--- config.mk ---
export PLATFORM = asap7
export DESIGN_NAME = ascon_ctrl_fsm
export DESIGN_NICKNAME = d
export VERILOG_FILES = /design/src/rtl/ascon_ctrl_fsm.sv
export SDC_FILE = /design/constraint.sdc
export NUM_CORES = 1
export LEC_CHECK = 0
export BUFFER_PORTS_ARGS = -buffer_cell BUFx2_ASAP7_75t_R
export CORE_ASPECT_RATIO = 0.75
export CORE_MARGIN = 2.5
export CORE_UTILIZATION = 30
export CORNER = TC
export CTS_BUF_LIST = BUFx8_ASAP7_75t_R
export CTS_CLUSTER_DIAMETER = 40
export DETAILED_ROUTE_END_ITERATION = 12
export SYNTH_ARGS = -nofsm -noshare
export SYNTH_HDL_FRONTEND = slang
export SYNTH_SLANG_ARGS = --single-unit
--- constraint.sdc ---
# times in ps, capacitances in fF
create_clock -name clk -period 220 [get_ports clk]
set_input_delay 44 -clock clk [delete_from_list [all_inputs] [get_ports clk]]
set_output_delay 44 -clock clk [all_outputs]
set_load 1 [all_outputs]
--- src/rtl/ascon_ctrl_fsm.sv ---
// Control sequencer for a one-round-per-cycle Ascon-128 permutation datapath.
// Steps the datapath through initialisation, associated data, plaintext and
// finalisation. It drives the state enable, round index and XOR/select strobes.
module ascon_ctrl_fsm #(
  parameter int unsigned ROUND_WIDTH = 4,
  parameter int unsigned A_ROUNDS    = 12,
  parameter int unsigned B_ROUNDS    = 6
) (
  input  logic                   clk,
  input  logic                   rst,
  input  logic                   start_i,
  input  logic                   has_ad_i,
  input  logic                   ad_valid_i,
  input  logic                   ad_last_i,
  output logic                   ad_ready_o,
  input  logic                   pt_valid_i,
  input  logic                   pt_last_i,
  output logic                   pt_ready_o,
  input  logic                   tag_ready_i,
  output logic                   en_state_o,
  output logic [ROUND_WIDTH-1:0] rnd_o,
  output logic                   sel_ad_o,
  output logic                   sel_state_init_o,
  output logic                   sel_xor_init_o,
  output logic                   sel_xor_ext_o,
  output logic                   sel_xor_dom_sep_o,
  output logic                   sel_xor_fin_o,
  output logic                   sel_xor_tag_o,
  output logic                   ct_valid_o,
  output logic                   tag_valid_o,
  output logic                   busy_o
);

  localparam logic [ROUND_WIDTH-1:0] LastRnd  = ROUND_WIDTH'(A_ROUNDS - 1);
  localparam logic [ROUND_WIDTH-1:0] FirstBlk = ROUND_WIDTH'(A_ROUNDS - B_ROUNDS);
  localparam logic [ROUND_WIDTH-1:0] One      = ROUND_WIDTH'(1);

  typedef enum logic [2:0] {
    StIdle, StInit, StWaitAd, StAdRnd, StWaitPt, StPtRnd, StFinRnd, StDone
  } state_e;

  state_e                 state_q, state_d;
  logic [ROUND_WIDTH-1:0] cnt_q, cnt_d;
  logic                   has_ad_q, has_ad_d;
  logic                   ad_last_q, ad_last_d;

  // State, round counter and latched flags; synchronous reset.
  always_ff @(posedge clk) begin
    if (rst) begin
      state_q   <= StIdle;
      cnt_q     <= '0;
      has_ad_q  <= 1'b0;
      ad_last_q <= 1'b0;
    end else begin
      state_q   <= state_d;
      cnt_q     <= cnt_d;
      has_ad_q  <= has_ad_d;
      ad_last_q <= ad_last_d;
    end
  end

  // Next-state and combinational strobes; a handshake cycle is round 0 of its block.
  always_comb begin
    state_d           = state_q;
    cnt_d             = cnt_q;
    has_ad_d          = has_ad_q;
    ad_last_d         = ad_last_q;
    ad_ready_o        = 1'b0;
    pt_ready_o        = 1'b0;
    en_state_o        = 1'b0;
    rnd_o             = '0;
    sel_ad_o          = 1'b0;
    sel_state_init_o  = 1'b0;
    sel_xor_init_o    = 1'b0;
    sel_xor_ext_o     = 1'b0;
    sel_xor_dom_sep_o = 1'b0;
    sel_xor_fin_o     = 1'b0;
    sel_xor_tag_o     = 1'b0;
    ct_valid_o        = 1'b0;
    tag_valid_o       = 1'b0;
    busy_o            = (state_q != StIdle);

    unique case (state_q)
      StIdle: begin
        if (start_i) begin
          sel_state_init_o = 1'b1;
          en_state_o       = 1'b1;
          has_ad_d         = has_ad_i;
          cnt_d            = One;
          state_d          = StInit;
        end
      end
      StInit: begin
        en_state_o = 1'b1;
        rnd_o      = cnt_q;
        cnt_d      = cnt_q + One;
        if (cnt_q == LastRnd) begin
          sel_xor_init_o    = 1'b1;
          sel_xor_dom_sep_o = !has_ad_q;
          cnt_d             = '0;
          state_d           = has_ad_q ? StWaitAd : StWaitPt;
        end
      end
      StWaitAd: begin
        ad_ready_o = 1'b1;
        if (ad_valid_i) begin
          en_state_o    = 1'b1;
          sel_ad_o      = 1'b1;
          sel_xor_ext_o = 1'b1;
          rnd_o         = FirstBlk;
          ad_last_d     = ad_last_i;
          cnt_d         = FirstBlk + One;
          state_d       = StAdRnd;
        end
      end
      StAdRnd: begin
        en_state_o = 1'b1;
        sel_ad_o   = 1'b1;
        rnd_o      = cnt_q;
        cnt_d      = cnt_q + One;
        if (cnt_q == LastRnd) begin
          // Domain separation goes in after the last AD block only.
          sel_xor_dom_sep_o = ad_last_q;
          cnt_d             = '0;
          state_d           = ad_last_q ? StWaitPt : StWaitAd;
        end
      end
      StWaitPt: begin
        pt_ready_o = 1'b1;
        if (pt_valid_i) begin
          en_state_o    = 1'b1;
          sel_xor_ext_o = 1'b1;
          ct_valid_o    = 1'b1;
          if (pt_last_i) begin
            // Last block skips p^b and starts p^a finalisation at round 0.
            sel_xor_fin_o = 1'b1;
            rnd_o         = '0;
            cnt_d         = One;
            state_d       = StFinRnd;
          end else begin
            rnd_o   = FirstBlk;
            cnt_d   = FirstBlk + One;
            state_d = StPtRnd;
          end
        end
      end
      StPtRnd: begin
        en_state_o = 1'b1;
        rnd_o      = cnt_q;
        cnt_d      = cnt_q + One;
        if (cnt_q == LastRnd) begin
          cnt_d   = '0;
          state_d = StWaitPt;
        end
      end
      StFinRnd: begin
        en_state_o = 1'b1;
        rnd_o      = cnt_q;
        cnt_d      = cnt_q + One;
        if (cnt_q == LastRnd) begin
          sel_xor_tag_o = 1'b1;
          cnt_d         = '0;
          state_d       = StDone;
        end
      end
      StDone: begin
        tag_valid_o = 1'b1;
        if (tag_ready_i) begin
          state_d = StIdle;
        end
      end
      default: begin
        state_d = StIdle;
        cnt_d   = '0;
      end
    endcase

    // While reset is held nothing may reach the datapath.
    if (rst) begin
      ad_ready_o        = 1'b0;
      pt_ready_o        = 1'b0;
      en_state_o        = 1'b0;
      rnd_o             = '0;
      sel_ad_o          = 1'b0;
      sel_state_init_o  = 1'b0;
      sel_xor_init_o    = 1'b0;
      sel_xor_ext_o     = 1'b0;
      sel_xor_dom_sep_o = 1'b0;
      sel_xor_fin_o     = 1'b0;
      sel_xor_tag_o     = 1'b0;
      ct_valid_o        = 1'b0;
      tag_valid_o       = 1'b0;
      busy_o            = 1'b0;
    end
  end

endmodule

* Yosys cells after proc, flatten, opt, wreduce, memory -nomap -nowiden
Cells that the tools add are included.
** Storage, ports and cells
- Bits in registers :: 9
- Output and inout port bits :: 17
** Operators by class
- Add/sub/neg operators :: 1
- Equality and inequality tests :: 16
- Muxes and demuxes :: 56
- Reductions and logical operators :: 9
** Operator list (number)
- $mux W3 :: 14
- $mux W1 :: 29
- $pmux W3 S8 :: 1
- $mux W4 :: 5
- $ne A2 B2 Y1 const B :: 8
- $pmux W4 S4 :: 1
- $eq A3 B3 Y1 const B :: 4
- $pmux W4 S3 :: 1
- $reduce_and A8 Y1 :: 1
- $eq A3 B2 Y1 const B :: 2
- $pmux W1 S2 :: 3
- $add A4 B1 Y4 const B :: 1
- $eq A4 B4 Y1 const B :: 1
- $pmux W1 S4 :: 1
- $reduce_and A2 Y1 :: 2
- $reduce_and A4 Y1 :: 1
- $reduce_bool A4 Y1 :: 1
- $reduce_or A4 Y1 :: 1
- $eq A3 B1 Y1 const B :: 1
- $logic_not A3 Y1 :: 1
- $reduce_bool A3 Y1 :: 1
- $mux W2 :: 1
- $logic_not A1 Y1 :: 1

* Depth between registers and ports, before layout
Gate-level depths: netlist (run 1).
- Depth in word-level cells :: 4
- Depth in mapped cells :: 6
- Gate-level depth less buffers :: 5

* Worst setup path after synthesis (run 1)
Ideal clock, no wire load.
- Kind :: reg-to-output
- From :: register state_q[0]
- To :: output en_state_o
- Data arrival time :: 198.0 ps
- Path slack :: -22.0 ps
- Cell stages (with the launch flop) :: 6
- Path buffers :: 1
- Cell sequence :: DFFHQNx1 -> BUFx12f -> NAND2x1 -> AO211x2 -> AND3x2 -> AND2x2
** Between the ends
- Cells in the longest elaborated chain, start to end :: 4
- Elaborated cells between the ends (all ways) :: 10
- Those cells by class :: eq/ne (6); mux (2); reduce/logical (2)
** RTL lines
- start, declared :: line 42 : state_e state_q, state_d;
- start signal, assigned :: line 50 : state_q <= StIdle;
- start signal, assigned :: line 55 : state_q <= state_d;
- $eq A3 B3 Y1, or another cell as far along :: line 83 : unique case (state_q)
- $reduce_or A4 Y1 (no source line)
- $pmux W1 S4 (*) :: line 83
- $mux W1 (*) :: line 179 : if (rst) begin
- end, declared :: line 20 : output logic en_state_o,
Every way passes the cells marked *; elsewhere a longest branch is shown, timed or not.

* Worst setup path after layout (run 1)
- From :: register state_q[2]
- To :: output rnd_o[2]
** Between the ends
- Cells in the longest elaborated chain, start to end :: 4
- Elaborated cells between the ends (all ways) :: 9
- Those cells by class :: eq/ne (6); mux (2); reduce/logical (1)
** RTL lines
- $eq A3 B3 Y1, or another cell as far along :: line 83
- $reduce_or A4 Y1 (no source line)
- $pmux W4 S3 (*) :: line 83
- $mux W4 (*) :: line 179
- end, declared :: line 21 : output logic [ROUND_WIDTH-1:0] rnd_o,
Marks and branches as above.

==> flow_summary_export.csv, run 1 <==
group,metric,value,unit
run_status,status,"finished, violations left",
run_status,violations,"negative setup slack",
pwr,combPwrFrac,71.0,%
cts,clk_latency,43,ps
detailed_routing,via_count,1378,
cts,cts_buffers,3,
detailed_routing,drc,0,
setup_path,worst-setup-path-type,"flop to output port",
yosys,synth_seq_cells,9,
yosys,synth_xor_xnor_area_share,0,%
placement,dp_hpwl,302.4,um
placement,portBuffers,25,
sta,finalCritPeriodShare,134.7,%
floorplanning,die_height,10.56,um
yosys,synthMostInstantiatedCell,"AND2x2",
pwr,p_total,0.5419,mW
floorplanning,core_area,37.67,um2
yosys,synthArstFlopShare,0,%
pwr,peakVddDrop,7.067,mV
setup_path,cp.required,176,ps
floorplanning,io_pins,26,
yosys,syn_nets,117,
detailed_routing,vias_per_cell,6.070,
sta,clock_skew,1.311,ps
yosys,synth_fa_ha_area_share,0,%
detailed_routing,wl_per_cell,1.850,um
yosys,synth_flop_cell,"DFFHQNx1",
setup_path,worstSetupEndpointType,"output port",
yosys,syn_area,12.35,um2
sta,slew_viol_final,0,
yosys,synth_area_leaders,"DFFHQNx1 21%, AND2x2 7.8%, AOI21x1 6.6%",
sta,rsz0062_at_grt,"yes",
setup_path,cp_max_fo,5,
sta,setup_slack,-76.42,ps
detailed_routing,route.m4.wl,55,um
setup_path,crit_path_start_kind,"flop",
sta,fmax,3374,MHz
detailed_routing,routed-wl-m3,204,um
yosys,synth_compound_area_share,30.34,%
cells_and_area,drive_gt1_share,68.25,%
pwr,p_per_area,24830,mW/mm2
cts,clk_pin_slew,12,ps
hold_path,hp-class,"input port to flop",
cts,numClockSinks,9,
placement,dp.cells,198,
placement,routabilityCongestion,0.5056,
cts,cts.root.buffer_cell,"BUFx8",
cells_and_area,areaGrowthSynthToFinish,76.75,%
cts,max-clock-path-buffers,2,
setup_path,cp.arrival,252,ps
flow_run,max-cap-violations,0,
detailed_routing,wl,420,um
grt,grt_max_degree,10,
cts,hold_buffers,0,
yosys,syn-instance-count,108,
yosys,synth_largest_area_cell,"DFFHQNx1",
detailed_routing,drt_iter0_drc,24,
sta,period_minus_slack,296.4,ps
yosys,netlist_top_cells_count,"11 x AND2x2, 9 x DFFHQNx1, 9 x INVx1, 9 x NAND2x1, 8 x AND3x1",
pwr,power.internal,0.3474,mW
grt,grt_pass1_wl,612,um
cells_and_area,antennaDiodeCount,0,
pwr,p_sw_share,35.88,%
floorplanning,die_x,12.41,um
sta,setup-violations-final,26,
detailed_routing,wl_m2,149,um
detailed_routing,postRouteAntennaNets,0,
floorplanning,rows,19,
cells_and_area,finalNonFillerCells,227,
cells_and_area,nNetsFinal,199,
sta,max_slew_margin,84.35,%
grt,grt_pass1_vias,1266,
detailed_routing,firstDrtPassIters,2,
sta,tightest_slew,50.09,ps
yosys,synth_comb_area_leader,"simple AND/OR/NAND/NOR gates",
floorplanning,die_area,131.0,um2
placement,dp_slack,-32.08,ps
yosys,synthSimpleGateAreaFrac,38.84,%
grt,grt-ovfl-total,0,
pwr,clkPwrFrac,12.5,%
cts,cts_tree,"built",
pwr,sequentialPowerShare,16.4,%
pwr,power.switching,0.1944,mW
yosys,synth_top_area_share,21.25,%
yosys,ys_warn_count,1,
floorplanning,start_util,32.78,%
yosys,synth_area_per_cell,0.1143,um2
pwr,power.leakage,27.28,nW
yosys,ys_seq_area_share,21.25,%
grt,grt.total_usage,3.637,%
yosys,synth.distinct_cells,28,
sta,hold_viol,0,
cts,htreeDepth,1,
cells_and_area,final_util,57.93,%
[power by group through the flow]
stage          Combinational, mW  Sequential (mW)  Clock [mW]
3_3_place_gp               0.282           0.0891           0
2_1_floorplan              0.181           0.0914           0
6_report                   0.385           0.0890      0.0680
5_1_grt                    0.399           0.0898      0.0690
3_5_place_dp               0.283           0.0892           0
4_1_cts                    0.358           0.0887      0.0685
[repair_timing]
item,CTS,global route
gates resized for setup,31,8
pin swaps,21,13
setup buffers,17,11
setup endpoints to repair,25,26
gates cloned,0,0
[sequential cells by signal (all words and copies together), names as in the netlist]
name and count:
cnt_q 4, state_q 3, ad_last_q 1, has_ad_q 1
[stage by stage]
step | TNS [ps] | instance area [um2] | hold slack, ps
2_1_floorplan | -118.1 | 12.44 | 62.52
3_3_place_gp | -374.4 | 17.86 | 70.87
3_5_place_dp | -398.8 | 17.86 | 71.81
4_1_cts | -1306 | 20.92 | 34.18
5_1_grt | -1523 | 21.83 | 34.71
6_report | -1392 | 21.83 | 34.15
[cell usage in the layout, fill, tap and decap left out, drive strengths merged]
master | synthesis | routed
AND4 | 2 | 2
INV | 10 | 11
DFFHQN | 9 | 9
OR4 | 8 | 8
NOR2 | 5 | 5
OA21 | 6 | 6
AO22 | 1 | 1
OR2 | 3 | 3
AO211 | 1 | 1
NAND2 | 9 | 9
AOI21 | 7 | 7
OR5 | 1 | 1
AND2 | 11 | 11
NAND3 | 1 | 1
OR3 | 2 | 2
BUF | 6 | 86
OAI21 | 4 | 4
AO32 | 2 | 2
OA211 | 4 | 4
AND3 | 9 | 9
AOI211 | 2 | 2
AO21 | 5 | 5
[area by class of cell]
cell class                 instances  area, um2
multi-input combinational         83      8.967
fill                             191      15.85
sequential                         9      2.639
tap                               38      1.108
inverter                          10     0.5978
clock inverter                     1    0.05832
timing repair buffer              83      7.932
clock buffer                       3     0.5249
[per-layer routing]
| metal | part of all wire [%] | up-vias | GRT usage (%) |
|---|---|---|---|
| M1 | - | 548 | - |
| M2 | 35 | 726 | 7.735 |
| M3 | 49 | 85 | 6.885 |
| M4 | 13 | 19 | 2.585 |
| M5 | 2.4 | 0 | 0.5009 |
| M6 | 0 | 0 | 0 |
| M7 | 0 | - | 0 |
[worst max-delay path, stage by stage, from the launching register on]
cell      delay (ps)
DFFHQNx2          64
BUFx6f            24
NAND2x2           11
BUFx3             20
OR3x1             33
OA21x2            25
AOI21x1           13
BUFx3             18
[logic make-up (layout without fill, tap and decap cells)]
| family | Yosys count | after routing |
|---|---|---|
| buffers and inverters | 16 | 97 |
| flip-flops | 9 | 9 |
| AO/OA/AOI/OAI | 32 | 32 |
| AND/OR/NAND/NOR | 51 | 51 |
[path summary, 6_finish.rpt]
check | startpoint | end | slack (ps) | cells past startpoint
setup reg to reg | state_q[1]$_SDFFE_PP0P_ | cnt_q[2]$_SDFFE_PP0P_ | -49 | 7
setup / recovery | state_q[2]$_SDFFE_PP0P_ | rnd_o[2] | -76 | 7
hold / removal | ad_last_i | ad_last_q$_SDFFE_PP0P_ | 34 | 2
hold reg to reg | cnt_q[2]$_SDFFE_PP0P_ | cnt_q[2]$_SDFFE_PP0P_ | 81 | 2
Power figures use the tool's default switching activity.
==> run 2: changes to the inputs <==
Settings changed: PLACE_DENSITY set to 0.59.
==> flow_summary_export.csv, run 2 (synthesis gave the netlist of run 1 again) <==
group,metric,value,unit
detailed_routing,firstDrtPassIters,2,
cts,htreeDepth,1,
sta,finalCritPeriodShare,132.8,%
detailed_routing,vias_per_cell,6.100,
detailed_routing,postRouteAntennaNets,0,
hold_path,hp-class,"input port to flop",
cts,cts.root.buffer_cell,"BUFx8",
detailed_routing,via_count,1348,
cts,clk_latency,43,ps
cts,hold_buffers,0,
sta,period_minus_slack,292.1,ps
setup_path,crit_path_start_kind,"flop",
floorplanning,start_util,32.78,%
pwr,peakVddDrop,5.982,mV
detailed_routing,drt_iter0_drc,17,
sta,tightest_slew,46.17,ps
detailed_routing,wl_per_cell,1.851,um
placement,routabilityCongestion,0.5252,
cells_and_area,fill_cells,192,
cells_and_area,final_util,57.43,%
cells_and_area,finalNonFillerCells,221,
placement,dp_hpwl,297.6,um
cells_and_area,areaGrowthSynthToFinish,75.21,%
placement,portBuffers,25,
floorplanning,die_height,10.56,um
floorplanning,io_pins,26,
cts,numClockSinks,9,
run_status,violations,"negative setup slack",
cts,cts_buffers,3,
placement,dp.cells,194,
hold_path,hold_path_depth,2,
cells_and_area,regMostFlops,"cnt_q",
sta,rsz0062_at_grt,"yes",
sta,setup_slack,-72.11,ps
setup_path,cp_max_fo,5,
sta,slew_viol_final,0,
floorplanning,die_x,12.41,um
detailed_routing,drc,0,
grt,grt-ovfl-total,0,
grt,grt_pass1_vias,1265,
setup_path,worstSetupEndpointType,"output port",
cts,max-clock-path-buffers,2,
cells_and_area,largest_register_ffs,4,
cells_and_area,final_common_cell,"BUFx3",
cells_and_area,nNetsFinal,193,
sta,setup-violations-final,26,
grt,grt.total_usage,3.753,%
cells_and_area,most-common-layout-cells,"54 x BUFx3, 13 x BUFx6f, 10 x BUFx2, 8 x AND2x2, 8 x DFFHQNx1",
run_status,status,"finished, violations left",
cts,clk_pin_slew,11,ps
sta,clock_skew,0.9119,ps
setup_path,worst-setup-path-type,"flop to output port",
floorplanning,core_area,37.67,um2
cts,cts_tree,"built",
sta,fmax,3423,MHz
grt,grt_max_degree,10,
setup_path,r2r_cells,8,
flow_run,max-cap-violations,0,
pwr,p_per_area,24310,mW/mm2
pwr,power.leakage,26.94,nW
cells_and_area,antennaDiodeCount,0,
setup_path,cp.required,176,ps
detailed_routing,wl,409,um
setup_path,cp.arrival,248,ps
cells_and_area,drive_gt1_share,68.31,%
sta,hold_viol,0,
floorplanning,rows,19,
cells_and_area,reg_top3,"cnt_q (4), state_q (3)",
grt,grt_pass1_wl,636,um
sta,max_slew_margin,85.57,%
floorplanning,die_area,131.0,um2
run 2: final cells by class:
type / count / area (um2) / area share [%]
Clock inverter: 1 / 0.04374 / 0.2022
Multi-Input combinational cell: 83 / 9.375 / 43.33
Tap cell: 38 / 1.108 / 5.121
Clock buffer: 3 / 0.5249 / 2.426
Sequential cell: 9 / 2.639 / 12.20
Inverter: 10 / 0.5978 / 2.763
Timing Repair Buffer: 77 / 7.348 / 33.96
run 2: worst max-delay path, cell delays in order, from the launching register on:
cell,delay (ps)
DFFHQNx2,73
BUFx6f,27
NAND2x2,14
AO211x2,29
AND3x4,27
AND2x4,19
BUFx6f,15
run 2: final timing paths:
kind	start	to	slack [ps]
worst max-delay path	state_q[2]$_SDFFE_PP0P_	en_state_o	-72
worst min-delay path	ad_last_i	ad_last_q$_SDFFE_PP0P_	35
worst max register to register	state_q[2]$_SDFFE_PP0P_	cnt_q[2]$_SDFFE_PP0P_	-56
worst min register to register	cnt_q[3]$_SDFFE_PP0P_	cnt_q[3]$_SDFFE_PP0P_	79
run 2: what timing repair did:
item | CTS | global route
pin swaps | 23 | 10
endpoints found under the setup margin | 24 | 25
cloned | 0 | 1
resized for setup | 34 | 15
setup buffers | 18 | 9
run 2: layer usage:
layer,vias up,routed length (um),global-route usage (%)
M7,-,0,0
M3,80,186,7.025
M5,0,10,0.8766
M6,0,0,0
M2,713,152,7.465
M4,20,59,3.016
M1,535,-,-
run 2: metrics by stage:
stage | hold slack [ps] | power [mW] | instance area [um2] | setup slack, ps | setup TNS (ps)
after global placement | 73.76 | 0.3523 | 17.34 | -33.36 | -353.5
after floorplan | 62.52 | 0.2721 | 12.44 | -17.47 | -118.1
after CTS | 34.50 | 0.4996 | 20.65 | -73.41 | -1172
after detailed placement | 74.66 | 0.3522 | 17.34 | -36.77 | -413.0
after global routing | 35.11 | 0.5428 | 21.64 | -76.33 | -1341
final | 34.75 | 0.5260 | 21.64 | -72.11 | -1206
run 2: where the power goes:
group          switching (mW)  internal, mW  leakage (nW)
clock network          0.0208        0.0469         0.742
logic                   0.154         0.213          24.1
registers              0.0166        0.0743          2.06
==> run 3: changes to the inputs <==
Settings changed: BUFFER_PORTS_ARGS -buffer_cell BUFx2_ASAP7_75t_R to -buffer_cell BUFx4_ASAP7_75t_R.
==> flow_summary_export.csv, run 3 (synthesis gave the netlist of run 1 again) <==
group,metric,value,unit
run_status,status,"finished, violations left",
run_status,violations,"negative setup slack",
detailed_routing,route.m4.wl,54,um
placement,place_area,18.18,um2
setup_path,r2r_cells,7,
hold_path,hp-class,"input port to flop",
pwr,clkPwrFrac,13.0,%
detailed_routing,drc,0,
setup_path,rr_endpoint,"cnt_q[2]$_SDFFE_PP0P_",
sta,tightest_slew,44.63,ps
cells_and_area,reg_top3,"cnt_q (4), state_q (3)",
detailed_routing,postRouteAntennaNets,0,
sta,clock_skew,1.202,ps
sta,setup_slack,-79.19,ps
setup_path,worst-setup-path-type,"flop to output port",
cells_and_area,final_util,57.47,%
floorplanning,io_pins,26,
setup_path,worstSetupEndpointType,"output port",
pwr,power.leakage,27.40,nW
cells_and_area,nNetsFinal,187,
sta,setup-violations-final,26,
sta,finalCritPeriodShare,136.0,%
detailed_routing,firstDrtPassIters,3,
pwr,p_per_area,24440,mW/mm2
cells_and_area,areaGrowthSynthToFinish,75.33,%
pwr,sequentialPowerShare,17.1,%
cts,cts.root.buffer_cell,"BUFx8",
pwr,power.switching,0.1912,mW
cts,clk_latency,43,ps
detailed_routing,drt_iter0_drc,36,
floorplanning,die_area,131.0,um2
cells_and_area,most-common-layout-cells,"33 x BUFx3, 19 x BUFx6f, 13 x BUFx4, 8 x AND2x2, 8 x DFFHQNx1",
placement,dp_hpwl,297.1,um
cells_and_area,antennaDiodeCount,0,
sta,max_slew_margin,86.05,%
sta,hold_viol,0,
cells_and_area,final_common_cell,"BUFx3",
placement,dp_slack,-48.36,ps
placement,dp.cells,194,
grt,grt_max_degree,10,
detailed_routing,routed-wl-m3,185,um
pwr,p_total,0.5293,mW
setup_path,startpoint,"state_q[2]$_SDFFE_PP0P_",
flow_run,max-cap-violations,0,
cts,cts_buffers,3,
floorplanning,die_x,12.41,um
setup_path,crit_path_start_kind,"flop",
floorplanning,start_util,32.78,%
grt,grt_pass1_wl,623,um
sta,rsz0062_at_grt,"yes",
sta,slew_viol_final,0,
grt,grt.total_usage,3.780,%
pwr,combPwrFrac,70.0,%
grt,grt-ovfl-total,0,
sta,fmax,3342,MHz
cts,max-clock-path-buffers,2,
detailed_routing,vias_per_cell,6.163,
detailed_routing,wl,406,um
pwr,power.internal,0.3380,mW
cells_and_area,regMostFlops,"cnt_q",
cells_and_area,finalNonFillerCells,215,
floorplanning,core_area,37.67,um2
pwr,p_sw_share,36.13,%
cells_and_area,fill_cells,202,
floorplanning,rows,19,
setup_path,cp_max_fo,7,
cts,htreeDepth,1,
cts,clk_pin_slew,12,ps
detailed_routing,via_count,1325,
placement,routabilityCongestion,0.5041,
setup_path,cp.required,176,ps
detailed_routing,wl_m2,153,um
detailed_routing,wl_per_cell,1.888,um
cells_and_area,drive_gt1_share,66.67,%
pwr,peakVddDrop,5.326,mV
floorplanning,die_height,10.56,um
grt,grt_pass1_vias,1235,
setup_path,crit_path_end,"en_state_o",
cts,cts_tree,"built",
cells_and_area,largest_register_ffs,4,
sta,period_minus_slack,299.2,ps
cells_and_area,postLayoutCellArea,21.65,um2
placement,portBuffers,25,
cts,numClockSinks,9,
setup_path,cp.arrival,255,ps
setup_path,rrSetupSlack,-59,ps
hold_path,min_from,"rst",
setup_path,reg2reg_from,"state_q[2]$_SDFFE_PP0P_",
## run 3: cell count changes in the layout (fill, tap and decap cells not counted), sizes merged
| cell | before | now |
|---|---|---|
| BUF | 80 | 74 |
## run 3: critical path, cell delays in order (launching register included)
cell      delay (ps)
DFFHQNx2          76
BUFx3             29
OR4x1             41
AND3x4            31
AND2x4            19
BUFx6f            16
## run 3: power by group through the flow
stage	combinational (mW)	sequential (mW)	clock, mW
2_1_floorplan	0.181	0.0914	0
3_3_place_gp	0.275	0.0938	0
3_5_place_dp	0.275	0.0945	0
4_1_cts	0.340	0.0895	0.0697
5_1_grt	0.383	0.0915	0.0722
6_report	0.370	0.0903	0.0687
## run 3: stage by stage
stage,TNS (ps),hold WS [ps]
2_1_floorplan,-118.1,62.52
6_report,-1459,38.32
3_5_place_dp,-632.4,73.72
3_3_place_gp,-613.1,73.50
5_1_grt,-1606,38.87
4_1_cts,-1316,37.60
## run 3: layout make-up
| type | count | area (um2) | share of cell area, % |
|---|---|---|---|
| Multi-Input combinational cell | 83 | 9.083 | 41.95 |
| Inverter | 10 | 0.5978 | 2.761 |
| Tap cell | 38 | 1.108 | 5.118 |
| Sequential cell | 9 | 2.639 | 12.19 |
| Timing Repair Buffer | 71 | 7.640 | 35.29 |
| Clock buffer | 3 | 0.5249 | 2.424 |
| Clock inverter | 1 | 0.05832 | 0.2694 |
## run 3: worst min path at each step
stage                                          to  slack (ps)  cells past startpoint
after floorplan           state_q[1]$_SDFFE_PP0P_          63                      2
after global placement      cnt_q[3]$_SDFFE_PP0P_          73                      2
after detailed placement    cnt_q[3]$_SDFFE_PP0P_          74                      2
after CTS                   cnt_q[3]$_SDFFE_PP0P_          38                      3
after global routing        cnt_q[3]$_SDFFE_PP0P_          39                      3
final                       cnt_q[3]$_SDFFE_PP0P_          38                      3
## run 3: routing by layer
| layer | GRT usage [%] | part of all wire (%) |
|---|---|---|
| M2 | 7.527 | 38 |
| M4 | 3.139 | 13 |
| M5 | 0.7827 | 3.2 |
| M3 | 7.071 | 46 |
| M7 | 0 | 0 |
| M6 | 0 | 0 |
## run 3: what timing repair did
item,CTS,global route
hold buffers,0,0
endpoints found under the setup margin,25,25
gates resized for setup,32,11
endpoints found under the hold margin,0,0
cloned,1,0
setup buffers,10,11
pin swaps,20,15
